<file path="src/rtl/eq2_share_arb.sv">
// Round-robin sequencer sharing one registered 2-bit equality comparator among NREQ requesters.
// Optional saturating mismatch counter enabled by defining EQ2_ARB_MISMATCH_CNT_EN.
//
// state | meaning
// IDLE  | waiting for any req; the grant edge picks the winner and latches its operands
// CMP   | one cycle, gnt high, comparator evaluates the captured operands
// RSP   | response held on rsp_* until rsp_ready
module eq2_share_arb #(
   parameter int NREQ = 4,
   parameter int IW   = $clog2(NREQ),
   parameter int CW   = 8
) (
   input  logic              clk,
   input  logic              aresetn,
   input  logic [NREQ-1:0]   req,
   input  logic [2*NREQ-1:0] a_in,
   input  logic [2*NREQ-1:0] b_in,
   output logic [NREQ-1:0]   gnt,
   output logic              busy,
   output logic              rsp_valid,
   input  logic              rsp_ready,
   output logic [IW-1:0]     rsp_id,
   output logic              rsp_z
`ifdef EQ2_ARB_MISMATCH_CNT_EN
   ,
   output logic [CW-1:0]     mismatch_cnt
`endif
);

   typedef enum logic [1:0] {
      IDLE = 2'd0,
      CMP  = 2'd1,
      RSP  = 2'd2
   } state_t;

   generate
      if (NREQ < 2 || NREQ > 8 || IW != $clog2(NREQ) || CW < 1) begin : g_bad_param
         $error("eq2_share_arb: illegal parameter set");
      end
   endgenerate

   state_t          state_q;
   state_t          state_nxt;
   logic [IW-1:0]   ptr;
   logic [IW-1:0]   win_id;
   logic [IW-1:0]   win_nxt;
   logic            win_found;
   logic [1:0]      op_a;
   logic [1:0]      op_b;
   logic            any_req;
   logic            ops_eq;

   assign any_req = |req;
   assign ops_eq  = (op_a == op_b);

   // Search starts one past the last winner so a held request cannot starve others.
   always_comb begin
      win_found = 1'b0;
      win_nxt   = '0;
      for (int i = 1; i <= NREQ; i++) begin
         if (!win_found && req[(int'(ptr) + i) % NREQ]) begin
            win_found = 1'b1;
            win_nxt   = IW'((int'(ptr) + i) % NREQ);
         end
      end
   end

   always_ff @(posedge clk or negedge aresetn) begin
      if (!aresetn) begin
         state_q <= IDLE;
      end else begin
         state_q <= state_nxt;
      end
   end

   always_comb begin
      state_nxt = state_q;
      case (state_q)
         IDLE:    if (any_req) state_nxt = CMP;
         CMP:     state_nxt = RSP;
         RSP:     if (rsp_ready) state_nxt = IDLE;
         default: state_nxt = IDLE;
      endcase
   end

   always_ff @(posedge clk or negedge aresetn) begin
      if (!aresetn) begin
         gnt       <= '0;
         busy      <= 1'b0;
         rsp_valid <= 1'b0;
         rsp_id    <= '0;
         rsp_z     <= 1'b0;
         ptr       <= IW'(NREQ - 1);
         win_id    <= '0;
         op_a      <= '0;
         op_b      <= '0;
      end else begin
         gnt  <= '0;
         busy <= (state_nxt != IDLE);
         case (state_q)
            IDLE: begin
               if (any_req) begin
                  op_a   <= a_in[2*int'(win_nxt) +: 2];
                  op_b   <= b_in[2*int'(win_nxt) +: 2];
                  win_id <= win_nxt;
                  ptr    <= win_nxt;
                  gnt    <= NREQ'(1) << win_nxt;
               end
            end
            CMP: begin
               rsp_z     <= ops_eq;
               rsp_id    <= win_id;
               rsp_valid <= 1'b1;
            end
            RSP: begin
               if (rsp_ready) rsp_valid <= 1'b0;
            end
            default: ;
         endcase
      end
   end

`ifdef EQ2_ARB_MISMATCH_CNT_EN
   // Counts on the same edge that publishes the result; sticks at all-ones.
   always_ff @(posedge clk or negedge aresetn) begin
      if (!aresetn) begin
         mismatch_cnt <= '0;
      end else if (state_q == CMP && !ops_eq && mismatch_cnt != {CW{1'b1}}) begin
         mismatch_cnt <= mismatch_cnt + CW'(1);
      end
   end
`endif

endmodule

</file>
<file path="config.mk">
export PLATFORM = ihp-sg13g2
export DESIGN_NAME = eq2_share_arb
export DESIGN_NICKNAME = d
export VERILOG_FILES = /design/src/rtl/eq2_share_arb.sv
export SDC_FILE = /design/constraint.sdc
export NUM_CORES = 1
export LEC_CHECK = 0
export BUFFER_PORTS_ARGS = -buffer_cell sg13g2_buf_4
export CAP_MARGIN = 20
export CELL_PAD_IN_SITES_DETAIL_PLACEMENT = 0
export CELL_PAD_IN_SITES_GLOBAL_PLACEMENT = 1
export CORE_UTILIZATION = 43
export CTS_CLUSTER_DIAMETER = 50
export DETAILED_ROUTE_END_ITERATION = 6
export GPL_TIMING_DRIVEN = 0
export PLACE_DENSITY_LB_ADDON = 0.1
export SLEW_MARGIN = 10
export SYNTH_ARGS = -nofsm -noshare
export SYNTH_HDL_FRONTEND = slang
export SYNTH_SLANG_ARGS = --single-unit
</file>
<file path="constraint.sdc">
create_clock -name clk -period 2.1 [get_ports clk]
set_clock_uncertainty 0.2 [all_clocks]
set_input_delay 0.21 -clock clk [delete_from_list [all_inputs] [get_ports clk]]
set_output_delay 0.21 -clock clk [all_outputs]
set_load 0.01 [all_outputs]
</file>
==> results of run 1 <==
[where the power goes]
| part | total [uW] | internal (uW) | switching, uW |
|---|---|---|---|
| Sequential | 786 | 716 | 70.8 |
| Clock | 120 | 48.7 | 71.4 |
| Combinational | 455 | 250 | 205 |
| Total | 1360 | 1010 | 347 |
[state kept, by name, summed over array words and instances (netlist names)]
name and count:
rsp_id 2, busy 1, rsp_z 1, op_b 2, rsp_valid 1, state_q 2
win_id 2, op_a 2, gnt 4, ptr 2
[cells by family (layout without fill, tap and decap cells)]
group	count (synthesis)	after routing	share of synthesized area
AOI/OAI and AO/OA	25	25	0.168
xor gates and xnor gates	2	2	0.0168
buffers and inverters	10	54	0.0398
DFF	19	19	0.538
muxes	3	3	0.0314
and+or+nand+nor	36	36	0.207
[cell type report]
| cell class | instances | area [sq um] | area share |
|---|---|---|---|
| plain buffers | 3 | 30.8 | 0.0135 |
| clock buffers | 5 | 45.4 | 0.0198 |
| clock inverters | 1 | 5.44 | 0.00238 |
| inverters | 7 | 38.1 | 0.0166 |
| multi-input cells | 66 | 731 | 0.319 |
| flip-flops and latches | 19 | 931 | 0.406 |
| repair buffers | 38 | 510 | 0.222 |
[routing by layer]
metal | vias to the layer above | part of all wire | GRT usage
Metal1 | 446 | - | -
Metal2 | 361 | 0.51 | 0.126
Metal3 | 8 | 0.48 | 0.0936
Metal4 | 0 | 0.0066 | 0
Metal5 | - | 0 | 0
[layout by cell type, fill, tap and decap left out, types with 2 or more instances in the layout]
cell / instances
a22oi_1: 5
buf_4: 32
buf_2: 6
a221oi_1: 8
nand2_1: 6
a21o_1: 3
dfrbpq_1: 19
a21oi_1: 6
buf_1: 7
inv_1: 8
o21ai_1: 3
nor2_1: 4
and2_1: 3
nand2b_1: 6
and3_1: 9
xor2_1: 2
mux2_1: 3
[path summary, 6_finish.rpt]
kind	startpoint	end	slack (ns)	cells past startpoint
setup / recovery	ptr[1]	op_a[1]	0.60	7
hold / removal	b_in[6]	op_b[0]	0.05	3
setup reg to reg	ptr[1]	op_a[1]	0.60	7
hold reg to reg	rsp_valid	rsp_valid	0.11	2
max in group asynchronous	aresetn	gnt[2]	1.28	3
min in group asynchronous	aresetn	rsp_z	0.14	2
[critical path, cell delays in order, from the launching register on]
cell and delay [ns]:
dfrbpq_1 0.25, mux2_1 0.20, a22oi_1 0.11, o21ai_1 0.12, buf_4 0.11, buf_1 0.14, a221oi_1 0.18, a221oi_1 0.06
[metrics by stage]
stage	hold slack, ns	utilization
2_1_floorplan	0.0811	-
3_3_place_gp	0.0931	0.573
3_5_place_dp	0.100	0.585
4_1_cts	0.0441	0.603
5_1_grt	0.0345	0.603
6_report	0.0548	0.603
==> key figures, run 1 <==
Clock tree
  • CTS tree: built
  • Post-CTS Setup Inserts: 0
  • Clock tree buffer depth: 2
  • CTS Sinks: 19
  • CTS root buffer: buf_2
  • CTS resizes: 0
  • H-tree depth: 2
  • TritonCTS Buffers: 5
  • Reg clk slew, reported paths: roughly 0.05 ns
  • Worst-Skew Late Latency: 0.18 ns
  • CTS Hold Bufs: 1

Outcome
  • Outcome: completed

Setup path
  • Crit-path max FO: 8
  • Crit end category: register
  • Critical Path AT: 1.35 ns
  • WP data required: 1.95 ns
  • Crit path kind: register to register
  • Crit start category: register

Place
  • GPL Wtd Cong: around 0.53
  • IO buf count: 31
  • Placement Setup Slack: 0.586 ns
  • Dpl cells: 132
  • Post-Place Cell Area: 2220 sq um
  • Final HPWL DP: 2700 microns

Logic synthesis
  • Mapped Nets: 118
  • Cell area after synthesis: between 1500 and 2000 sq um
  • Synth top area share: 0.538
  • Post-synthesis register bit count: 19
  • Top-count cell post-synth: dfrbpq_1
  • YS warnings: 1
  • Top_reg_cell synth: dfrbpq_1
  • Top cells by area, synth: dfrbpq_1, a221oi_1, and3_1
  • Sequential fraction of the synthesis area: 0.538
  • Area leader, netlist: dfrbpq_1
  • Mean area per synthesized cell: between 15 and 20 sq um
  • Cells after Synth: 95
  • Post-synth top cells: dfrbpq_1, and3_1, a221oi_1
  • Yosys cell types: 25

Routing
  • DRC viols: 0
  • Routed wl Metal3: approximately 1600 microns
  • Final wirelength: 3340 microns
  • Per-cell routed wire length: 24.0 microns
  • ANT nets after route: 0
  • Via density: 5.86
  • 1st-iter DRT viols: 49
  • Metal2 Wirelength: 1720 microns
  • Metal4 WL: 22 microns
  • Router iterations before antenna repair: 4
  • Via Count: 815

STA
  • Hold Violations, Final: 0
  • Fmax: 669 MHz
  • Worst slew pin tran: between 0.2 and 0.3 ns
  • # setup viols final: 0
  • Setup ws final: 0.605 ns
  • Fin. max-slew vios: 0
  • Final Critical Period: 1.50 ns
  • Setup TNS: 0 ns
  • Final worst path period share: 0.712
  • Max-fanout violation count: 0
  • RSZ-0062 raised after global routing: no
  • Relative slew slack: 0.895

Pwr
  • Leak Pwr: 0.111 uW
  • Pwr Total: 1360 uW
  • Worst VDD drop: 0.00218 V
  • PwrDens: 594 nW/um^2

Finish
  • Share of cells above drive strength 1: 0.288
  • Fin cells: 139
  • Fillers: 201
  • Area growth from synthesis to layout: 32.4%
  • Antenna cells: 0
  • Cell area after layout: 2290 sq um
  • Final Net Count: 163

Die
  • Tapcells: 0
  • Chip Height: 98.4 microns
  • Die area: 9690 sq um
  • Boundary pin count: 32
  • Starting Density: 0.455
  • Die width: 98.4 microns
  • Core footprint: 3800 sq um
  • Rows: 16

Global route
  • GRT Util Overall: 0.0540
  • GRT overflow: 0
  • Largest net degree at the start of global routing: 9
  • Initial antenna violation count: 0
  • First-pass GRT wire length: 5450 microns
  • Number of global-route vias before repair: 926

Worst hold path
  • Hold Crit Class: input port to register

Flow run
  • Max Cap Viol: 0
No activity file was read; power rests on OpenSTA's default activity.
==> run 2: changes to the inputs <==
--- a/config.mk
+++ b/config.mk
@@ -9,7 +9,7 @@
 export CAP_MARGIN = 20
 export CELL_PAD_IN_SITES_DETAIL_PLACEMENT = 0
 export CELL_PAD_IN_SITES_GLOBAL_PLACEMENT = 1
-export CORE_UTILIZATION = 43
+export CORE_UTILIZATION = 40
 export CTS_CLUSTER_DIAMETER = 50
 export DETAILED_ROUTE_END_ITERATION = 6
 export GPL_TIMING_DRIVEN = 0
==> constraint.sdc (replaced) <==
create_clock -name clk -period 1.5 [get_ports clk]
set_clock_uncertainty 0.2 [all_clocks]
set_input_delay 0.15 -clock clk [delete_from_list [all_inputs] [get_ports clk]]
set_output_delay 0.15 -clock clk [all_outputs]
set_load 0.01 [all_outputs]
==> key figures, run 2 (same netlist as run 1, synthesis figures left out) <==
Outcome
  • Outcome: completed

Setup path
  • Crit-path max FO: 8
  • Crit start category: register
  • Reg2Reg Setup Slack: 0.12 ns
  • Worst r2r dst: op_b[0]
  • Crit. Startpoint: ptr[1]
  • Critical Path AT: 1.23 ns
  • Crit end category: register
  • Worst r2r src: ptr[1]
  • Reg2reg path depth: 7
  • WP data required: 1.35 ns
  • Crit path kind: register to register

Place
  • IO buf count: 31
  • Final HPWL DP: 2640 microns
  • GPL Wtd Cong: 0.532
  • Dpl cells: 132

Clock tree
  • CTS root buffer: buf_2
  • Worst-Skew Late Latency: 0.19 ns
  • CTS Sinks: 19
  • TritonCTS Buffers: 5
  • H-tree depth: 2
  • CTS tree: built
  • Clock tree buffer depth: 2
  • Reg clk slew, reported paths: 0.06 ns

Finish
  • Most frequent cells in the layout: buf_4, dfrbpq_1, and3_1, dlygate4sd3_1
  • Fillers: 225
  • Final Net Count: roughly 170
  • Area growth from synthesis to layout: 40.6%
  • Top reg by flops: gnt
  • Most common cell after layout, fill and taps aside: buf_4
  • Max FFs per register: 4
  • Fin cells: between 100 and 150
  • Share of cells above drive strength 1: 0.284
  • Antenna cells: 0

Pwr
  • Clock share of power: 0.088
  • Reg power frac: 0.571
  • Worst VDD drop: 0.00376 V
  • Leak Pwr: about 0.13 uW
  • Combinational fraction of design power: 0.341
  • PwrDens: approximately 800 nW/um^2
  • Psw: between 400 and 500 uW
  • Power Internal: 1440 uW
  • Switching Fraction: 0.256

Worst hold path
  • Hold Crit Depth: 4
  • Hold path start: b_in[1]
  • Hold Crit Endpoint: op_b[1]
  • Hold Crit Class: input port to register

Die
  • Core footprint: approximately 4200 sq um
  • Starting Density: 0.413
  • Rows: 17
  • Chip Height: 101 microns
  • Tapcells: 0
  • Boundary pin count: 32
  • Die width: roughly 100 microns
  • Die area: 10200 sq um

Global route
  • Largest net degree at the start of global routing: 9
  • Initial antenna violation count: 0
  • First-pass GRT wire length: 5680 microns
  • GRT Util Overall: 0.0528
  • GRT overflow: 0
  • Number of global-route vias before repair: 957

STA
  • Final Critical Period: between 1 and 1.5 ns
  • Max-fanout violation count: 0
  • Fmax: 725 MHz
  • Final worst path period share: 0.920
  • Hold Violations, Final: 0
  • RSZ-0062 raised after global routing: no
  • # setup viols final: 0
  • Relative slew slack: 0.891
  • Worst slew pin tran: around 0.27 ns
  • Fin. max-slew vios: 0
  • Setup TNS: 0 ns

Routing
  • Router iterations before antenna repair: 4
  • ANT nets after route: 0
  • DRC viols: 0
  • Via Count: 843
  • Via density: 5.70
  • Per-cell routed wire length: 23.6 microns
  • 1st-iter DRT viols: 46
  • Final wirelength: around 3500 microns

Flow run
  • Max Cap Viol: 0
## run 2: metal layers
layer | part of all wire | track usage | vias to the layer above | wire [microns]
Metal5 | 0 | 0 | - | 0
Metal4 | 0.0043 | 0 | 0 | 15
Metal1 | - | - | 466 | -
Metal3 | 0.45 | 0.0830 | 6 | 1560
Metal2 | 0.55 | 0.135 | 371 | 1920
## run 2: cell type report
cell class / count / area [sq um] / area share
clock buffers: 5 / 45.4 / 0.0186
multi-input cells: 66 / 731 / 0.301
inverters: 7 / 38.1 / 0.0157
plain buffers: 3 / 30.8 / 0.0127
repair buffers: 47 / 650 / 0.267
clock inverters: 1 / 5.44 / 0.00224
flip-flops and latches: 19 / 933 / 0.383
## run 2: power groups by stage
stage / clock network [uW] / logic (uW) / registers, uW
final: 170 / 661 / 1100
after global routing: 197 / 742 / 1130
after CTS: 177 / 659 / 1110
after detailed placement: 0 / 643 / 1120
after global placement: 0 / 620 / 1110
after floorplan: 0 / 383 / 1110
## run 2: worst max-delay path by stage
stage / end / cells past startpoint
final: op_b[0] / 7
after global routing: op_b[0] / 7
after CTS: op_b[0] / 7
after detailed placement: op_b[0] / 7
after global placement: op_b[0] / 6
after floorplan: op_a[0] / 6
## run 2: timing repair
item                       in CTS  in global routing
pin swaps                       0                  0
setup endpoints to repair       2                  2
hold buffers                    9                  0
setup buffers                   0                  1
gates resized for setup         1                  1
hold endpoints to repair        6                  0
## run 2: worst max-delay path, cell delays in order (launching register included)
cell and delay (ns):
dfrbpq_2 0.23, mux2_1 0.18, a22oi_1 0.11, o21ai_1 0.09, buf_4 0.10, buf_2 0.11
a221oi_1 0.17, a221oi_1 0.06
## run 2: metrics by stage
| stage | instance area [sq um] | hold WS (ns) | power [uW] | utilization | setup WS, ns |
|---|---|---|---|---|---|
| final | 2430 | 0.0576 | 1940 | 0.580 | 0.121 |
| after global routing | 2430 | 0.0454 | 2070 | 0.580 | 0.0210 |
| after CTS | 2420 | 0.0456 | 1940 | 0.578 | 0.0334 |
| after detailed placement | 2220 | 0.0967 | 1760 | 0.530 | 0.0173 |
| after global placement | 2180 | 0.0940 | 1730 | 0.520 | 0.165 |
| after floorplan | 1730 | 0.0441 | 1490 | - | 0.288 |
